This run uses the ASAP7 PDK with modified .lib files. The gates' delay, capacitance and power values were changed, so the results differ from those of the original ASAP7. The other PDK files (.lef, .gds, wire RC) are unchanged.

==> config.mk <==
export PLATFORM = asap7
export DESIGN_NAME = uart_tx
export DESIGN_NICKNAME = d
export VERILOG_FILES = /design/src/rtl/uart_tx.sv
export SDC_FILE = /design/constraint.sdc
export NUM_CORES = 1
export LEC_CHECK = 0
export ABC_AREA = 0
export BUFFER_PORTS_ARGS = -buffer_cell BUFx2_ASAP7_75t_R
export CORE_ASPECT_RATIO = 1.5
export CORE_MARGIN = 1
export CORE_UTILIZATION = 64
export CORNER = TC
export DETAILED_ROUTE_END_ITERATION = 6
export PLACE_DENSITY = 0.84
export SYNTH_ARGS = -nofsm -noshare
export SYNTH_HDL_FRONTEND = slang
export SYNTH_SLANG_ARGS = --single-unit
export TC_NLDM_LIB_FILES = /design/modified/asap7sc7p5t_AO_RVT_TT_nldm_211120.lib /design/modified/asap7sc7p5t_INVBUF_RVT_TT_nldm_220122.lib /design/modified/asap7sc7p5t_OA_RVT_TT_nldm_211120.lib /design/modified/asap7sc7p5t_SIMPLE_RVT_TT_nldm_211120.lib /design/modified/asap7sc7p5t_SEQ_RVT_TT_nldm_220123.lib
==> constraint.sdc <==
# times in ps, capacitances in fF
create_clock -name clk -period 585 [get_ports clk]
set_input_delay 87.75 -clock clk [delete_from_list [all_inputs] [get_ports clk]]
set_output_delay 87.75 -clock clk [all_outputs]
set_load 2 [all_outputs]
==> src/rtl/uart_tx.sv <==
// uart_tx -- serial transmitter: start bit, 8 data bits LSB first, optional
// parity bit, one stop bit. Each bit is held for P clocks (P = prescale,
// with 0 treated as 1). Frame parameters are captured when a request is
// accepted in IDLE; requests made while a frame is in progress are dropped.
//
// Ports:
//   clk        in   system/UART clock, rising edge
//   rst        in   synchronous active-high reset
//   p_data     in   [7:0] byte to send, sampled on acceptance
//   data_valid in   single-cycle send request
//   par_en     in   1 = append parity bit, sampled on acceptance
//   par_typ    in   0 = even, 1 = odd parity, sampled on acceptance
//   prescale   in   [5:0] clocks per bit, sampled on acceptance
//   tx_out     out  registered serial line, idle high
//   busy       out  registered, high for the whole frame
module uart_tx (
  input  logic       clk,
  input  logic       rst,
  input  logic [7:0] p_data,
  input  logic       data_valid,
  input  logic       par_en,
  input  logic       par_typ,
  input  logic [5:0] prescale,
  output logic       tx_out,
  output logic       busy
);

  typedef enum logic [2:0] {
    IDLE,
    START,
    DATA,
    PARITY,
    STOP
  } state_t;

  state_t      state, state_n;
  logic [5:0]  cnt, cnt_n;
  logic [2:0]  idx, idx_n;
  logic [2:0]  idx_inc;
  logic        tx_n, busy_n;
  logic        accept;
  logic        bit_end;
  logic        par_bit;

  logic [7:0]  data_lat;
  logic        pe_lat;
  logic        pt_lat;
  logic [5:0]  p_lat;

  assign accept  = (state == IDLE) && data_valid;
  assign bit_end = (cnt == (p_lat - 6'd1));
  assign idx_inc = idx + 3'd1;
  assign par_bit = (^data_lat) ^ pt_lat;

  always_ff @(posedge clk) begin
    if (rst) begin
      state    <= IDLE;
      tx_out   <= 1'b1;
      busy     <= 1'b0;
      cnt      <= '0;
      idx      <= '0;
      data_lat <= '0;
      pe_lat   <= 1'b0;
      pt_lat   <= 1'b0;
      p_lat    <= '0;
    end else begin
      state  <= state_n;
      tx_out <= tx_n;
      busy   <= busy_n;
      cnt    <= cnt_n;
      idx    <= idx_n;
      if (accept) begin
        data_lat <= p_data;
        pe_lat   <= par_en;
        pt_lat   <= par_typ;
        p_lat    <= (prescale == 6'd0) ? 6'd1 : prescale;
      end
    end
  end

  // tx_out/busy are registered, so each branch computes the line value for
  // the state being entered on this edge, not the current one.
  always_comb begin
    state_n = state;
    cnt_n   = cnt + 6'd1;
    idx_n   = idx;
    tx_n    = 1'b1;
    busy_n  = 1'b1;
    unique case (state)
      IDLE: begin
        cnt_n  = '0;
        idx_n  = '0;
        busy_n = 1'b0;
        if (data_valid) begin
          state_n = START;
          tx_n    = 1'b0;
          busy_n  = 1'b1;
        end
      end
      START: begin
        tx_n = 1'b0;
        if (bit_end) begin
          state_n = DATA;
          cnt_n   = '0;
          idx_n   = '0;
          tx_n    = data_lat[0];
        end
      end
      DATA: begin
        tx_n = data_lat[idx];
        if (bit_end) begin
          cnt_n = '0;
          if (idx == 3'd7) begin
            idx_n = '0;
            if (pe_lat) begin
              state_n = PARITY;
              tx_n    = par_bit;
            end else begin
              state_n = STOP;
              tx_n    = 1'b1;
            end
          end else begin
            idx_n = idx_inc;
            tx_n  = data_lat[idx_inc];
          end
        end
      end
      PARITY: begin
        tx_n = par_bit;
        if (bit_end) begin
          state_n = STOP;
          cnt_n   = '0;
          tx_n    = 1'b1;
        end
      end
      STOP: begin
        tx_n = 1'b1;
        if (bit_end) begin
          state_n = IDLE;
          cnt_n   = '0;
          busy_n  = 1'b0;
        end
      end
      default: begin
        state_n = IDLE;
        cnt_n   = '0;
        idx_n   = '0;
        busy_n  = 1'b0;
      end
    endcase
  end

endmodule

==> asap7_excerpts/config.mk <==
# Some lines of asap7/config.mk
# A value set with ?= is a default, which the design's own settings replace.
export DONT_USE_CELLS          = *x1p*_ASAP7* *xp*_ASAP7*
export DONT_USE_CELLS          += SDF* ICG*
export PLACE_DENSITY ?= 0.60
export MIN_ROUTING_LAYER       ?= M2
export MIN_CLK_ROUTING_LAYER   ?= M4
export MAX_ROUTING_LAYER       ?= M7
==> asap7_excerpts/tech.lef <==
# Some lines of asap7/lef/asap7_tech_1x_201209.lef
LAYER M2
  TYPE ROUTING ;
  DIRECTION HORIZONTAL ;
  WIDTH 0.018 ;
  PITCH 0.045 0.036 ;
END M2
LAYER M3
  TYPE ROUTING ;
  DIRECTION VERTICAL ;
  PITCH 0.036 ;
  WIDTH 0.018 ;
END M3
LAYER M4
  TYPE ROUTING ;
  DIRECTION HORIZONTAL ;
  PITCH 0.048 ;
  WIDTH 0.024 ;
END M4
LAYER M5
  TYPE ROUTING ;
  DIRECTION VERTICAL ;
  PITCH 0.048 ;
  WIDTH 0.024 ;
END M5
LAYER M6
  TYPE ROUTING ;
  DIRECTION HORIZONTAL ;
  PITCH 0.064 ;
  WIDTH 0.032 ;
END M6
LAYER M7
  TYPE ROUTING ;
  DIRECTION VERTICAL ;
  PITCH 0.064 ;
  WIDTH 0.032 ;
  TYPE ROUTING ;
  DIRECTION VERTICAL ;
END M7
# Some lines of asap7/lef/asap7sc7p5t_28_R_1x_220121a.lef
SITE asap7sc7p5t
  CLASS CORE ;
  SIZE 0.054 BY 0.270 ;
END asap7sc7p5t
==> asap7_excerpts/setRC.tcl <==
# Some lines of asap7/setRC.tcl
# Resistance in kohm and capacitance in fF, per um of wire. Final timing uses extracted values instead.
set_layer_rc -layer M2 -resistance 4.62311E-02 -capacitance 1.84542E-01
set_layer_rc -layer M3 -resistance 3.63251E-02 -capacitance 1.53955E-01
set_layer_rc -layer M4 -resistance 2.03083E-02 -capacitance 1.89434E-01
set_layer_rc -layer M5 -resistance 1.93005E-02 -capacitance 1.71593E-01
set_layer_rc -layer M6 -resistance 1.18619E-02 -capacitance 1.76146E-01
set_layer_rc -layer M7 -resistance 1.25311E-02 -capacitance 1.47030E-01
set_wire_rc -signal -resistance 3.23151E-02 -capacitance 1.73323E-01
set_wire_rc -clock -resistance 5.13971E-02 -capacitance 1.44549E-01
==> asap7_excerpts/modified/cells.lib <==
/* Modified .lib (not the original ASAP7 values) */
/* Excerpt of the modified library that the flow read. It holds, for a selection of cell families,
   the type with the most instances after synthesis (run 1). It also covers part of the worst setup
   path after layout (run 1). Delay tables are given for some arcs of that path, cut to the rows and
   columns near its slews and loads. Where several tables fit an arc's edges, the slowest sets its
   delay; tables that set no delay on this path are left out. Further tables are examples, with
   their first few index points only. Units and nominal conditions, the same in each file, are given
   once. Everything else is left out. */
/* /design/modified/asap7sc7p5t_AO_RVT_TT_nldm_211120.lib (modified) */
library (asap7sc7p5t_AO_RVT_TT_nldm_211120) {
  delay_model : table_lookup;
  capacitive_load_unit (1,ff);
  leakage_power_unit : "1pW";
  time_unit : "1ps";
  voltage_unit : "1V";
  input_threshold_pct_fall : 50;
  input_threshold_pct_rise : 50;
  nom_voltage : 0.7;
  output_threshold_pct_fall : 50;
  output_threshold_pct_rise : 50;
  slew_lower_threshold_pct_fall : 10;
  slew_lower_threshold_pct_rise : 10;
  slew_upper_threshold_pct_fall : 90;
  slew_upper_threshold_pct_rise : 90;
  lu_table_template (delay_template_7x7_x1) {
    variable_1 : input_net_transition;
    variable_2 : total_output_net_capacitance;
  }
  cell (AO21x1_ASAP7_75t_R) {
    area : 0.08748;
    leakage_power () {
      value : 116.48;
    }
    pin (Y) {
      direction : output;
      function : "(A1 * A2) + (B)";
      max_capacitance : 46.08;
    }
    pin (A1) {
      direction : input;
      capacitance : 0.739513;
    }
    pin (A2) {
      direction : input;
      capacitance : 0.758127;
    }
    pin (B) {
      direction : input;
      capacitance : 0.75908;
    }
  }
  cell (AO221x1_ASAP7_75t_R) {
    area : 0.1458;
    pin (Y) {
      direction : output;
      function : "(A1 * A2) + (B1 * B2) + (C)";
      max_capacitance : 46.08;
      timing () {
        related_pin : "A1";
        timing_sense : positive_unate;
        timing_type : combinational;
        when : "(A2 * !B1 * !B2 * !C)";
        cell_rise (delay_template_7x7_x1) {
          index_1 ("80, 160");
          index_2 ("0.72, 1.44");
          values ( \
            "66.2812, 71.7891", \
            "85.1953, 90.6698" \
          );
        }
      }
    }
    pin (A1) {
      direction : input;
      capacitance : 0.62764;
    }
    pin (A2) {
      direction : input;
      capacitance : 0.582016;
    }
    pin (B1) {
      direction : input;
      capacitance : 0.688722;
    }
    pin (B2) {
      direction : input;
      capacitance : 0.644989;
    }
    pin (C) {
      direction : input;
      capacitance : 0.640605;
    }
  }
}
/* /design/modified/asap7sc7p5t_INVBUF_RVT_TT_nldm_220122.lib (modified) */
library (asap7sc7p5t_INVBUF_RVT_TT_nldm_211120) {
  lu_table_template (delay_template_7x7_x1) {
    variable_1 : input_net_transition;
    variable_2 : total_output_net_capacitance;
  }
  cell (BUFx2_ASAP7_75t_R) {
    area : 0.0729;
    leakage_power () {
      value : 103.684;
    }
    pin (Y) {
      direction : output;
      function : "A";
      max_capacitance : 92.16;
      timing () {
        related_pin : "A";
        timing_sense : positive_unate;
        timing_type : combinational;
        cell_rise (delay_template_7x7_x1) {
          index_1 ("5, 10");
          index_2 ("1.44, 2.88, 5.76");
          values ( \
            "14.5682, 17.4205, 22.5603", \
            "16.0975, 18.8898, 24.1238" \
          );
        }
      }
    }
    pin (A) {
      direction : input;
      capacitance : 0.673192;
    }
  }
  cell (INVx1_ASAP7_75t_R) {
    area : 0.04374;
    leakage_power () {
      value : 60.3674;
    }
    pin (Y) {
      direction : output;
      function : "!A";
      max_capacitance : 46.08;
      timing () {
        related_pin : "A";
        timing_sense : negative_unate;
        timing_type : combinational;
        cell_rise (delay_template_7x7_x1) {
          index_1 ("5, 10, 20");
          index_2 ("0.72, 1.44, 2.88");
          values ( \
            "6.63086, 9.4476, 14.9525", \
            "8.35139, 11.1513, 16.6204", \
            "11.1295, 14.6579, 20.318" \
          );
        }
      }
    }
    pin (A) {
      direction : input;
      capacitance : 0.60133;
    }
  }
}
/* /design/modified/asap7sc7p5t_OA_RVT_TT_nldm_211120.lib (modified) */
library (asap7sc7p5t_OA_RVT_TT_nldm_211120) {
  lu_table_template (delay_template_7x7_x1) {
    variable_1 : input_net_transition;
    variable_2 : total_output_net_capacitance;
  }
  power_lut_template (power_template_7x7_x1) {
    variable_1 : input_transition_time;
    variable_2 : total_output_net_capacitance;
  }
  cell (OA211x2_ASAP7_75t_R) {
    area : 0.11664;
    leakage_power () {
      value : 147.355;
    }
    pin (Y) {
      direction : output;
      function : "(A1 * B * C) + (A2 * B * C)";
      max_capacitance : 92.16;
      timing () {
        related_pin : "B";
        timing_sense : positive_unate;
        timing_type : combinational;
        when : "(A1 * A2 * C)";
        cell_fall (delay_template_7x7_x1) {
          index_1 ("10, 20");
          index_2 ("1.44, 2.88");
          values ( \
            "36.8354, 40.8781", \
            "40.1358, 44.159" \
          );
        }
      }
      internal_power () {
        related_pin : "C";
        when : "(!A1 * A2 * B)";
        rise_power (power_template_7x7_x1) {
          index_1 ("5, 10");
          index_2 ("1.44, 2.88, 5.76");
          values ( \
            "0.116769, 0.120604, 0.125505", \
            "0.115546, 0.119468, 0.124705" \
          );
        }
      }
    }
    pin (A1) {
      direction : input;
      capacitance : 0.605234;
    }
    pin (A2) {
      direction : input;
      capacitance : 0.640966;
    }
    pin (B) {
      direction : input;
      capacitance : 0.488327;
    }
    pin (C) {
      direction : input;
      capacitance : 0.501523;
    }
  }
}
/* /design/modified/asap7sc7p5t_SIMPLE_RVT_TT_nldm_211120.lib (modified) */
library (asap7sc7p5t_SIMPLE_RVT_TT_nldm_211120) {
  lu_table_template (delay_template_7x7_x1) {
    variable_1 : input_net_transition;
    variable_2 : total_output_net_capacitance;
  }
  power_lut_template (power_template_7x7_x1) {
    variable_1 : input_transition_time;
    variable_2 : total_output_net_capacitance;
  }
  cell (AND3x1_ASAP7_75t_R) {
    area : 0.08748;
    leakage_power () {
      value : 127.965;
    }
    pin (Y) {
      direction : output;
      function : "(A * B * C)";
      max_capacitance : 46.08;
      timing () {
        related_pin : "A";
        timing_sense : positive_unate;
        timing_type : combinational;
        cell_rise (delay_template_7x7_x1) {
          index_1 ("5, 10");
          index_2 ("0.72, 1.44");
          values ( \
            "16.8655, 19.7779", \
            "17.8632, 20.8121" \
          );
        }
      }
    }
    pin (A) {
      direction : input;
      capacitance : 0.513087;
    }
    pin (B) {
      direction : input;
      capacitance : 0.481123;
    }
    pin (C) {
      direction : input;
      capacitance : 0.480492;
    }
  }
  cell (NAND2x1_ASAP7_75t_R) {
    area : 0.08748;
    leakage_power () {
      value : 85.7614;
    }
    pin (Y) {
      direction : output;
      function : "(!A) + (!B)";
      max_capacitance : 46.08;
      timing () {
        related_pin : "A";
        timing_sense : negative_unate;
        timing_type : combinational;
        cell_rise (delay_template_7x7_x1) {
          index_1 ("5, 10, 20");
          index_2 ("0.72, 1.44");
          values ( \
            "8.92431, 11.4735", \
            "10.3995, 13.0324", \
            "13.5456, 16.1289" \
          );
        }
      }
      internal_power () {
        related_pin : "B";
        rise_power (power_template_7x7_x1) {
          index_1 ("5, 10, 20");
          index_2 ("0.72, 1.44");
          values ( \
            "0.153177, 0.15927", \
            "0.147151, 0.151925", \
            "0.14119, 0.144822" \
          );
        }
      }
    }
    pin (A) {
      direction : input;
      capacitance : 0.861459;
    }
    pin (B) {
      direction : input;
      capacitance : 0.861588;
    }
  }
  cell (NOR2x1_ASAP7_75t_R) {
    area : 0.08748;
    leakage_power () {
      value : 95.1928;
    }
    pin (Y) {
      direction : output;
      function : "(!A * !B)";
      max_capacitance : 46.08;
      timing () {
        related_pin : "A";
        timing_sense : negative_unate;
        timing_type : combinational;
        cell_rise (delay_template_7x7_x1) {
          index_1 ("5, 10");
          index_2 ("0.72, 1.44, 2.88");
          values ( \
            "13.1046, 17.066, 24.8702", \
            "15.2276, 19.2204, 27.0651" \
          );
        }
      }
    }
    pin (A) {
      direction : input;
      capacitance : 1.00136;
    }
    pin (B) {
      direction : input;
      capacitance : 1.01718;
    }
  }
  cell (OR3x1_ASAP7_75t_R) {
    area : 0.08748;
    leakage_power () {
      value : 115.58;
    }
    pin (Y) {
      direction : output;
      function : "(A) + (B) + (C)";
      max_capacitance : 46.08;
    }
    pin (A) {
      direction : input;
      capacitance : 0.697981;
    }
    pin (B) {
      direction : input;
      capacitance : 0.652613;
    }
    pin (C) {
      direction : input;
      capacitance : 0.652951;
    }
  }
  cell (OR4x1_ASAP7_75t_R) {
    area : 0.10206;
    pin (Y) {
      direction : output;
      function : "(A) + (B) + (C) + (D)";
      max_capacitance : 46.08;
      timing () {
        related_pin : "D";
        timing_sense : positive_unate;
        timing_type : combinational;
        cell_fall (delay_template_7x7_x1) {
          index_1 ("20, 40, 80");
          index_2 ("0.72, 1.44");
          values ( \
            "47.8543, 52.79", \
            "51.9831, 56.9044", \
            "57.9084, 62.9835" \
          );
        }
      }
    }
    pin (A) {
      direction : input;
      capacitance : 0.703487;
    }
    pin (B) {
      direction : input;
      capacitance : 0.651189;
    }
    pin (C) {
      direction : input;
      capacitance : 0.646377;
    }
    pin (D) {
      direction : input;
      capacitance : 0.669334;
    }
  }
  cell (XNOR2x1_ASAP7_75t_R) {
    area : 0.17496;
    pin (Y) {
      direction : output;
      function : "(A * B) + (!A * !B)";
      max_capacitance : 46.08;
      timing () {
        related_pin : "A";
        timing_sense : positive_unate;
        timing_type : combinational;
        when : "B";
        cell_fall (delay_template_7x7_x1) {
          index_1 ("20, 40, 80");
          index_2 ("2.88, 5.76, 11.52");
          values ( \
            "22.1555, 28.3561, 40.6627", \
            "26.2635, 32.5715, 44.9865", \
            "32.1276, 38.4356, 50.7709" \
          );
        }
      }
    }
    pin (A) {
      direction : input;
      capacitance : 1.76269;
    }
    pin (B) {
      direction : input;
      capacitance : 1.75897;
    }
  }
  cell (XNOR2x2_ASAP7_75t_R) {
    area : 0.16038;
    leakage_power () {
      value : 184.499;
    }
    pin (Y) {
      direction : output;
      function : "(A * B) + (!A * !B)";
      max_capacitance : 92.16;
    }
    pin (A) {
      direction : input;
      capacitance : 1.12828;
    }
    pin (B) {
      direction : input;
      capacitance : 1.0908;
    }
  }
}
/* /design/modified/asap7sc7p5t_SEQ_RVT_TT_nldm_220123.lib (modified) */
library (asap7sc7p5t_SEQ_RVT_TT_nldm_220123) {
  lu_table_template (delay_template_7x7) {
    variable_1 : input_net_transition;
    variable_2 : total_output_net_capacitance;
  }
  power_lut_template (passive_power_template_7x1) {
    variable_1 : input_transition_time;
  }
  cell (DFFHQNx1_ASAP7_75t_R) {
    area : 0.2916;
    leakage_power () {
      value : 202.169;
    }
    pin (QN) {
      direction : output;
      function : "IQN";
      max_capacitance : 46.08;
      timing () {
        related_pin : "CLK";
        timing_sense : non_unate;
        timing_type : rising_edge;
        cell_fall (delay_template_7x7) {
          index_1 ("20, 40");
          index_2 ("2.88, 5.76");
          values ( \
            "51.1634, 61.1073", \
            "55.6657, 65.6112" \
          );
        }
      }
    }
    pin (CLK) {
      direction : input;
      capacitance : 0.450999;
      internal_power () {
        when : "(!D * !QN)";
        fall_power (passive_power_template_7x1) {
          index_1 ("5, 10");
          values ( \
            "0.45907, 0.456324" \
          );
        }
      }
    }
    pin (D) {
      direction : input;
      capacitance : 0.530881;
    }
    ff (IQN,IQNN) {
      clocked_on : "CLK";
      next_state : "!D";
    }
  }
}
The following results are with the modified .lib, not the original.
======== Use of the excerpt's cells after synthesis (run 1) ========
instances and area
  cell              number  total area (um^2)
  DFFHQNx1          30      8.748
  OA211x2           27      3.149
  NAND2x1           19      1.662
  INVx1             18      0.787
  AO21x1            13      1.137
  BUFx2             13      0.948
  XNOR2x2           10      1.604
  AND3x1            10      0.875
  NOR2x1            8       0.700
  OR3x1             8       0.700
  OR4x1             7       0.714
  AO221x1           2       0.292
  XNOR2x1           1       0.175
  other types (18)  52      6.269
  all cells         218     27.760

======== Cell delays on the worst setup path of the routed design (run 1) ========
With extracted wires. A load is pins plus wire; the timer also models wire resistance, so a delay can differ from the table's value at that load.
start of the path
  path type ............................... flip-flop to flip-flop
  launch clock arrival .................... 42.4 ps
arcs
  cell      timing arc  transitions   wire delay to the input (ps)  input slew (ps)  fanout  load capacitance (fF)  cell delay (ps)
  DFFHQNx1  CLK to QN   rise to fall  0.0                           21.8             4       4.27                   56.2
  XNOR2x1   A to Y      fall to fall  0.3                           36.6             3       3.04                   25.9
  OR4x1     D to Y      fall to fall  0.2                           21.0             1       0.59                   47.1
  OA211x2   B to Y      fall to fall  0.0                           15.9             2       2.34                   41.2
  AOI211x1  B to Y      fall to rise  0.1                           18.7             8       6.92                   74.0
  AO221x1   A1 to Y     rise to rise  0.6                           142.4            1       0.86                   82.0
  OR4x2     D to Y      rise to rise  0.1                           24.7             1       0.56                   25.8
at the end point
  arrival ................................. 396.1 ps
  data required time ...................... 618.3 ps
  setup slack ............................. 222.2 ps

The following results are with the modified .lib, not the original.
==> impl_metrics.json, run 1 <==
{
  "tightest_slew_ps": 177.0,
  "wire_per_inst_um": 1.771,
  "post-route-period-util": 0.6202,
  "dieWidth_um": 7.377,
  "vias": 2016,
  "wl_m2_um": 170,
  "finalNetCount": 250,
  "yosysSeqAreaShare": 0.3151,
  "portBuffers": 20,
  "antenna_cells": 0,
  "timing.critical_path.depth": 6,
  "yosys_warnings": 1,
  "cts_sinks": 30,
  "period_needed_ps": 362.8,
  "hpwl_um": 390.9,
  "final_layout_size_suffix_gt1_frac": 0.4043,
  "rsz0062_at_grt": "false",
  "grt_max_degree": 26,
  "synth.most_common_cell": "DFFHQNx1",
  "synth_area_per_cell_um2": 0.1273,
  "drv_cap": 0,
  "gr-total-overflow": 0,
  "clk_pin_slew_ps": 22,
  "crit_required_ps": 618,
  "p_per_area_nw_per_um2": 6553,
  "drc": 0,
  "finalMaxSlewViolations": 0,
  "start_util": 0.6632,
  "ant_nets": 0,
  "cts-buffers-inserted": 5,
  "drt_iter0_drc": 58,
  "cts_setup_buffers": 0,
  "r2r.worst_path.cells": 6,
  "die-height_um": 10.07,
  "finalSetupViolations": 0,
  "fin_tns_setup_ps": 0,
  "hold_violations": 0,
  "outcome": "finished clean",
  "vias_per_cell": 7.000,
  "async_reset_ff_frac": 0,
  "synth_cell_types": 31,
  "htreeDepth": 2,
  "layout_setup_ws_ps": 222.2,
  "crit_chain": "XNOR2x1 > OR4x1 > OA211x2 > AOI211x1 > AO221x1 > OR4x2",
  "cts_buffer_depth": 2,
  "synth_area_um2": 27.76,
  "synth_comb_area_leader": "simple AND/OR/NAND/NOR gates",
  "hp-class": "register to register",
  "syn2layout_area_growth_pct": 9.350,
  "dr.pass1.iters": 4,
  "synthFlopType": "DFFHQNx1",
  "cp-start-kind": "register",
  "cts_resized": 0,
  "grt_pass1_vias": 1951,
  "synth_xor_area_frac": 0.09296,
  "synth.area.top_cells": "DFFHQNx1, OA211x2, NAND2x1, XNOR2x2, AO21x1",
  "row_count": 29,
  "clk_latency_ps": 42,
  "routed_wirelength_um": 510,
  "route.m3.wl_um": 294,
  "critPathCaptureType": "register",
  "die-area_um2": 74.26,
  "max_slew_margin": 0.4468,
  "p_leak_nw": 24.20,
  "wl_m4_um": 38,
  "pin_count": 21,
  "cts_tree": "built",
  "grt_first_pass_wirelength_um": 839,
  "yosysTopAreaCellShare": 0.3151,
  "fmax_ghz": 2.756,
  "ir_drop_mv": 3.129,
  "crit_family": "compound AO/OA/AOI/OAI gates",
  "synth_top_cell_by_area": "DFFHQNx1",
  "synth_simple_gate_area_frac": 0.2700,
  "slowest_delay_ps": 82,
  "fin_skew_ps": 2.952,
  "ys_ff_latch": 30,
  "synth_fp_nets": 237,
  "grt_usage": 0.08852,
  "cpMaxStageDelayCell": "AO221x1",
  "ys_top_cells_by_count": "DFFHQNx1, OA211x2, NAND2x1",
  "synth_compound_area_frac": 0.2563,
  "crit_arrival_ps": 396,
  "worstHoldPathCells": 2,
  "worst-path-buf-inv": 0,
  "cts_root_buf": "BUFx2",
  "syn_inst": 218,
  "gp_congestion": 0.5197,
  "synthAdderAreaFrac": 0,
  "path_max_fanout": 8,
  "hold_buffers": 0,
  "core_um2": 41.86,
  "pre_cts_ws_ps": 223.5,
  "crit_type": "register to register",
  "timing.hold.ws_ps": 57.71
}
-- logic make-up (layout without fill, tap and decap cells) --
group                     after synthesis  count (layout)
AOI/OAI and AO/OA                      61              61
xor gates and xnor gates               16              16
buffers and inverters                  32              44
DFF                                    30              30
and+or+nand+nor                        79              79
-- cell usage in the layout, fill, tap and decap left out --
cell       n
AND5x1     2
DFFHQNx1  30
AO22x1     1
OAI21x1    4
OA211x2   27
AND4x1     6
OA21x2     5
AO21x1    13
NAND2x1   19
AOI21x1    4
NOR2x1     8
OR5x1      1
XOR2x2     5
XNOR2x2   10
INVx1     18
AO221x2    1
OR4x2      2
OR4x1      7
NAND3x1    1
OR2x4      1
AND4x2     5
AND2x2     9
BUFx5      1
XNOR2x1    1
BUFx2     25
AO211x2    1
OR3x1      8
AO221x1    2
OA31x2     1
AOI211x1   2
AND3x1    10
-- per-stage QoR --
step / power (W) / instance area (µm²) / cells / util
after floorplan: 0.0001606 / 27.76 / 218 / -
after global placement: 0.0001661 / 29.87 / 282 / 0.7137
after detailed placement: 0.0001692 / 29.87 / 282 / 0.7137
after CTS: 0.0001989 / 30.36 / 288 / 0.7252
after global routing: 0.0002056 / 30.36 / 288 / 0.7252
final: 0.0001989 / 30.36 / 288 / 0.7252
-- state kept, by name, indices dropped and copies added, names as in the netlist --
register,flops
busy,1
cnt,6
data_lat,8
idx,3
p_lat,6
pe_lat,1
pt_lat,1
state,3
tx_out,1
-- final timing paths --
path	start	end	slack, ps
setup / recovery	cnt[3]$_SDFF_PP0_	tx_out$_SDFF_PP1_	222
hold / removal	cnt[4]$_SDFF_PP0_	cnt[4]$_SDFF_PP0_	58
setup reg to reg	cnt[3]$_SDFF_PP0_	tx_out$_SDFF_PP1_	222
hold reg to reg	cnt[4]$_SDFF_PP0_	cnt[4]$_SDFF_PP0_	58
-- report_power, final --
group          switching [W]  total [W]  leakage [nW]  internal [W]
Clock              0.0000188  0.0000312         0.376     0.0000124
Sequential         0.0000160  0.0000784          5.91     0.0000624
Combinational      0.0000487  0.0000893          17.9     0.0000406
-- worst register-to-register path: cells and delay by family (launching register included) --
kind / cells / stage delay (ps)
xor+xnor: 1 / 26
flops: 1 / 56
compound gates: 3 / 198
simple gates: 2 / 73
-- routing by layer --
layer,GRT usage,up-vias,part of all wire
M1,-,810,-
M2,0.1723,1095,0.33
M3,0.2005,96,0.58
M4,0.03275,15,0.075
M5,0.01797,0,0.012
M6,0,0,0
M7,0,-,0
-- cell type report --
type                            instances  area (µm²)
Clock buffer                            6      0.4811
Fill cell                             237       11.50
Inverter                               18      0.7873
Multi-Input combinational cell        156       17.19
Sequential cell                        30       8.748
Tap cell                               58       1.691
Timing Repair Buffer                   20       1.458
Power figures use the tool's default switching activity.
==> inputs of run 2 (changes only) <==
--- a/config.mk
+++ b/config.mk
@@ -5,14 +5,14 @@
 export SDC_FILE = /design/constraint.sdc
 export NUM_CORES = 1
 export LEC_CHECK = 0
-export ABC_AREA = 0
+export ABC_AREA = 1
 export BUFFER_PORTS_ARGS = -buffer_cell BUFx2_ASAP7_75t_R
 export CORE_ASPECT_RATIO = 1.5
 export CORE_MARGIN = 1
-export CORE_UTILIZATION = 64
+export CORE_UTILIZATION = 59
 export CORNER = TC
 export DETAILED_ROUTE_END_ITERATION = 6
-export PLACE_DENSITY = 0.84
+export PLACE_DENSITY = 0.78
 export SYNTH_ARGS = -nofsm -noshare
 export SYNTH_HDL_FRONTEND = slang
 export SYNTH_SLANG_ARGS = --single-unit
==> constraint.sdc (replaced) <==
# times in ps, capacitances in fF
create_clock -name clk -period 370 [get_ports clk]
set_input_delay 55.5 -clock clk [delete_from_list [all_inputs] [get_ports clk]]
set_output_delay 55.5 -clock clk [all_outputs]
set_load 2 [all_outputs]
The following results are with the modified .lib, not the original.
==> run 2 against run 1 <==
Compared with the run above: count of clock-buffer cells in the layout unchanged; largest power group unchanged; combinational power rose to 3.3 times the previous value; critical path depth stayed put; cell count grew 7.6%; largest cell class unchanged; worst hold slack got worse by 33 ps.
==> impl_metrics.json, run 2 <==
{
  "outcome": "finished clean",
  "r2r_start": "state[1]$_SDFFE_PP0P_",
  "async_reset_ff_frac": 0,
  "route.m3.wl_um": 266,
  "grt_pass1_vias": 1828,
  "synthFlopType": "DFFHQNx1",
  "crit_arrival_ps": 289,
  "drc": 0,
  "finalSetupViolations": 0,
  "pwr-share-clk": 0.106,
  "finalMaxSlewViolations": 0,
  "ys_top_cells_by_count": "NAND2x1, DFFHQNx1, INVx1",
  "startpoint": "state[1]$_SDFFE_PP0P_",
  "cts-buffers-inserted": 5,
  "ant_nets": 0,
  "wl_m4_um": 25,
  "final_cell_count_no_fill": 310,
  "combinationalPowerShare": 0.579,
  "path_max_fanout": 17,
  "pin_count": 21,
  "gr-total-overflow": 0,
  "fin_tns_setup_ps": 0,
  "most-common-layout-cells": "NAND2x1, DFFHQNx1, INVx1, BUFx2, AND3x1",
  "row_count": 30,
  "largest_reg_flops": 8,
  "p_per_area_nw_per_um2": 16110,
  "r2r.worst_path.cells": 6,
  "synth.most_common_cell": "NAND2x1",
  "place_area_um2": 30.92,
  "dp_cells": 303,
  "vias": 1889,
  "tightest_slew_ps": 150.7,
  "grt_max_degree": 25,
  "hpwl_um": 365.5,
  "max_slew_margin": 0.5290,
  "dr.pass1.iters": 2,
  "gp_congestion": 0.5186,
  "drv_cap": 0,
  "yosysTopAreaCellShare": 0.3115,
  "wl_m2_um": 156,
  "final_core_util": 0.6987,
  "die-height_um": 10.45,
  "synth_area_um2": 28.08,
  "syn_inst": 228,
  "wire_per_inst_um": 1.510,
  "die-area_um2": 79.74,
  "seqPwrFrac": 0.315,
  "synth_area_per_cell_um2": 0.1232,
  "reg.largest.list": "data_lat: 8 flops, cnt: 6 flops, p_lat: 6 flops",
  "core_um2": 45.05,
  "cts_resized": 0,
  "finalNetCount": 269,
  "start_util": 0.6233,
  "critPathCaptureType": "register",
  "ir_drop_mv": 7.254,
  "cts_buffer_depth": 2,
  "htreeDepth": 2,
  "clk_latency_ps": 44,
  "cts_sinks": 30,
  "r2r_slack_ps": 115,
  "cts_tree": "built",
  "drt_iter0_drc": 21,
  "rsz0062_at_grt": "false",
  "hp-class": "input pin to register",
  "clk_pin_slew_ps": 25,
  "power.internal_w": 0.0002618,
  "design_area_um2": 31.48,
  "portBuffers": 20,
  "cp-start-kind": "register",
  "final_layout_size_suffix_gt1_frac": 0.3520,
  "syn2layout_area_growth_pct": 12.10,
  "crit_required_ps": 404,
  "post-route-period-util": 0.6894,
  "grt_usage": 0.07560,
  "fin_skew_ps": 3.549,
  "fmax_ghz": 3.920,
  "routed_wirelength_um": 468,
  "final_common_cell": "NAND2x1",
  "synth_cell_types": 25,
  "grt_first_pass_wirelength_um": 772,
  "synth.area.top_cells": "DFFHQNx1, NAND2x1, AND3x1, OA211x2, NAND3x1",
  "period_needed_ps": 255.1,
  "p_leak_nw": 24.13,
  "cts_setup_buffers": 0,
  "vias_per_cell": 6.094,
  "hold_buffers": 0,
  "netSwitchingFraction": 0.4836,
  "cts_root_buf": "BUFx2",
  "dieWidth_um": 7.632,
  "hold_violations": 0,
  "yosysSeqAreaShare": 0.3115,
  "regMostFlops": "data_lat",
  "yosys_warnings": 1,
  "ys_ff_latch": 30,
  "crit_type": "register to register",
  "synth_top_cell_by_area": "DFFHQNx1",
  "r2r_end": "p_lat[1]$_SDFFE_PP0P_",
  "antenna_cells": 0,
  "synth_fp_nets": 247,
  "switching_power_w": 0.0002452,
  "crit_end": "p_lat[1]$_SDFFE_PP0P_"
}
-- run 2: logic make-up after synthesis --
kind of cell    synth area share
flops                     0.3115
buf+inv                  0.06282
xor+xnor                 0.09398
compound gates            0.1443
simple gates              0.3873
-- run 2: how the worst min path moves through the flow --
stage                           start                 to  slack [ps]  cells after the start
finish                            rst    busy$_SDFF_PP0_          25                      2
global route                      rst    busy$_SDFF_PP0_          23                      2
CTS                               rst    busy$_SDFF_PP0_          25                      2
detailed placement  cnt[2]$_SDFF_PP0_  cnt[2]$_SDFF_PP0_          51                      2
global placement    cnt[2]$_SDFF_PP0_  cnt[2]$_SDFF_PP0_          51                      2
floorplan           cnt[2]$_SDFF_PP0_  cnt[2]$_SDFF_PP0_          49                      2
-- run 2: critical path, stage by stage, from the launching register on --
cell and delay [ps]:
DFFHQNx1 61, AND3x1 26, AND2x2 20, INVx1 43, BUFx3 46, NAND2x1 14, OA211x2 28
-- run 2: area by class of cell --
class                           instances  area [µm²]
Multi-Input combinational cell        163       17.57
Fill cell                             273       13.57
Sequential cell                        30       8.748
Tap cell                               60       1.750
Timing Repair Buffer                   21       1.545
Inverter                               29       1.312
Clock buffer                            6      0.4811
Clock inverter                          1     0.07290
-- run 2: through the flow --
| step | worst slack (ps) | hold slack [ps] | total power, W |
|---|---|---|---|
| 2_1_floorplan | 144.5 | 49.24 | 0.0004260 |
| 3_3_place_gp | 123.3 | 50.84 | 0.0004534 |
| 3_5_place_dp | 119.3 | 51.20 | 0.0004560 |
| 4_1_cts | 118.8 | 24.58 | 0.0005080 |
| 5_1_grt | 109.4 | 22.61 | 0.0005273 |
| 6_report | 114.9 | 24.81 | 0.0005071 |
-- run 2: power groups by stage --
stage	clock (W)	combinational [W]	sequential, W
after floorplan	0	0.000269	0.000157
after global placement	0	0.000290	0.000163
after detailed placement	0	0.000293	0.000163
after CTS	0.0000538	0.000294	0.000160
after global routing	0.0000565	0.000308	0.000163
final	0.0000540	0.000294	0.000160
-- run 2: routing by layer --
| metal | track usage | vias up | part of all wire |
|---|---|---|---|
| M1 | - | 784 | - |
| M2 | 0.1337 | 1026 | 0.33 |
| M3 | 0.1742 | 61 | 0.57 |
| M4 | 0.02580 | 18 | 0.053 |
| M5 | 0.02958 | 0 | 0.043 |
| M6 | 0 | 0 | 0 |
| M7 | 0 | - | 0 |
==> inputs of run 3 (changes only) <==
--- a/config.mk
+++ b/config.mk
@@ -5,7 +5,7 @@
 export SDC_FILE = /design/constraint.sdc
 export NUM_CORES = 1
 export LEC_CHECK = 0
-export ABC_AREA = 1
+export ABC_AREA = 0
 export BUFFER_PORTS_ARGS = -buffer_cell BUFx2_ASAP7_75t_R
 export CORE_ASPECT_RATIO = 1.5
 export CORE_MARGIN = 1
==> constraint.sdc (replaced) <==
# times in ps, capacitances in fF
create_clock -name clk -period 240 [get_ports clk]
set_input_delay 36 -clock clk [delete_from_list [all_inputs] [get_ports clk]]
set_output_delay 36 -clock clk [all_outputs]
set_load 2 [all_outputs]
The following results are with the modified .lib, not the original.
==> run 3 against run 2 <==
Compared with the run above: die area is 0.88% lower; first-iteration DRC count is 81% higher; the run now ends with setup timing unresolved; largest power group unchanged; highest routed layer unchanged; utilization is 8.0 points higher; clock skew is 0.13 ps lower; combinational power hardly changed; non-clock buffer count is 42 higher; cell count is 8.1% higher.
==> impl_metrics.json, run 3 (same netlist as run 1, synthesis figures left out) <==
{
  "reg.largest.list": "data_lat: 8 flops, cnt: 6 flops, p_lat: 6 flops",
  "max_slew_margin": 0.7841,
  "antenna_cells": 0,
  "drt_iter0_drc": 38,
  "fin_skew_ps": 3.424,
  "multi_input_area_um2": 17.77,
  "final_layout_size_suffix_gt1_frac": 0.5091,
  "portBuffers": 20,
  "violations": "setup timing",
  "clk_latency_ps": 44,
  "wire_per_inst_um": 1.582,
  "clk_pin_slew_ps": 23,
  "final_core_util": 0.7790,
  "route.m3.wl_um": 296,
  "drc": 0,
  "gp_congestion": 0.5199,
  "cts-buffers-inserted": 5,
  "dieWidth_um": 7.600,
  "die-area_um2": 79.04,
  "place_area_um2": 33.78,
  "finalNetCount": 293,
  "htreeDepth": 2,
  "post-route-period-util": 1.273,
  "crit_arrival_ps": 345,
  "layout_setup_ws_ps": -65.53,
  "start_util": 0.6162,
  "hpwl_um": 416.9,
  "gr-total-overflow": 0,
  "grt_max_degree": 26,
  "crit_type": "register to register",
  "nFillCells": 211,
  "r2r_end": "idx[0]$_SDFFE_PP0P_",
  "largest_reg_flops": 8,
  "finalMaxSlewViolations": 0,
  "grt_usage": 0.08642,
  "routed_wirelength_um": 530,
  "ir_drop_mv": 8.570,
  "ant_nets": 0,
  "hold_violations": 0,
  "tightest_slew_ps": 69.07,
  "r2r_start": "p_lat[3]$_SDFFE_PP0P_",
  "cts_buffer_depth": 2,
  "critPathCaptureType": "register",
  "cts_tree": "built",
  "cts_sinks": 30,
  "vias": 2172,
  "pin_count": 21,
  "regMostFlops": "data_lat",
  "hold_buffers": 0,
  "pre_cts_ws_ps": -65.95,
  "wl_m2_um": 180,
  "core_um2": 45.05,
  "dr.pass1.iters": 3,
  "cp-start-kind": "register",
  "startpoint": "p_lat[3]$_SDFFE_PP0P_",
  "p_per_area_nw_per_um2": 15950,
  "fmax_ghz": 3.273,
  "row_count": 30,
  "outcome": "complete, but fails checks",
  "cts_root_buf": "BUFx2",
  "vias_per_cell": 6.484,
  "drv_cap": 0,
  "rsz0062_at_grt": "true",
  "period_needed_ps": 305.5,
  "seq_area_um2": 8.748,
  "grt_first_pass_wirelength_um": 905,
  "r2r.worst_path.cells": 8,
  "wl_m4_um": 41,
  "final_common_cell": "BUFx3",
  "grt_pass1_vias": 2159,
  "design_area_um2": 35.09,
  "r2r_slack_ps": -66,
  "finalSetupViolations": 14,
  "path_max_fanout": 5,
  "syn2layout_area_growth_pct": 26.42,
  "most-common-layout-cells": "BUFx3, DFFHQNx1, OA211x2, BUFx2",
  "fin_tns_setup_ps": -672.7,
  "hp-class": "input pin to register",
  "die-height_um": 10.40,
  "crit_required_ps": 280,
  "p_leak_nw": 30.95,
  "crit_end": "idx[0]$_SDFFE_PP0P_"
}
## run 3: cell types whose count changed in the layout (fill, tap and decap cells not counted), sizes merged, moves of 10 or more
| cell | before | now |
|---|---|---|
| AND4 | 1 | 11 |
| OA211 | 14 | 27 |
| NAND2 | 56 | 19 |
| AND3 | 23 | 10 |
| INV | 30 | 19 |
| BUF | 27 | 70 |
## run 3: worst min path at each step
stage | start | to | slack, ps | cells after the start
2_1_floorplan | cnt[4]$_SDFF_PP0_ | cnt[4]$_SDFF_PP0_ | 54 | 2
3_3_place_gp | cnt[4]$_SDFF_PP0_ | cnt[4]$_SDFF_PP0_ | 65 | 3
3_5_place_dp | cnt[0]$_SDFF_PP0_ | cnt[0]$_SDFF_PP0_ | 66 | 2
4_1_cts | rst | p_lat[0]$_SDFFE_PP0P_ | 20 | 2
5_1_grt | par_en | pe_lat$_SDFFE_PP0P_ | 18 | 2
6_report | rst | p_lat[0]$_SDFFE_PP0P_ | 20 | 2
## run 3: final cells by class
class,instances,area share
Clock buffer,7,0.01703
Clock inverter,1,0.001246
Inverter,18,0.02243
Multi-Input combinational cell,156,0.5064
Sequential cell,30,0.2493
Tap cell,60,0.04985
Timing Repair Buffer,63,0.1537
## run 3: timing repair
action                     CTS  global route
setup buffers                2             1
resized for setup            3             2
pin swaps                    8            11
setup endpoints to repair   14            14
## run 3: critical path, stage by stage (launching register included)
cell and delay (ps):
DFFHQNx1 53, XNOR2x1 22, OR4x1 47, OA211x2 42
AOI211x1 40, BUFx3 27, BUFx6f 16, AOI21x1 13
OR3x1 38
## run 3: metrics by stage
stage / hold slack, ps / total power (W) / instances
global route: 18.49 / 0.0005794 / 335
floorplan: 54.36 / 0.0003952 / 218
finish: 20.03 / 0.0005596 / 335
detailed placement: 66.35 / 0.0004675 / 324
CTS: 20.26 / 0.0005579 / 334
global placement: 65.46 / 0.0004612 / 324
## run 3: per-layer routing
layer / vias to the layer above / global-route usage / share of wire
M2: 1169 / 0.1661 / 0.34
M1: 898 / - / -
M3: 93 / 0.1949 / 0.56
M7: - / 0 / 0
M6: 0 / 0 / 0
M5: 0 / 0.02521 / 0.023
M4: 12 / 0.02960 / 0.077
## run 3: power breakdown
part	total, W	leakage, nW	internal (W)	switching, W
registers	0.000176	5.91	0.000152	0.0000238
clock network	0.0000893	0.510	0.0000381	0.0000512
logic	0.000295	24.5	0.000146	0.000149
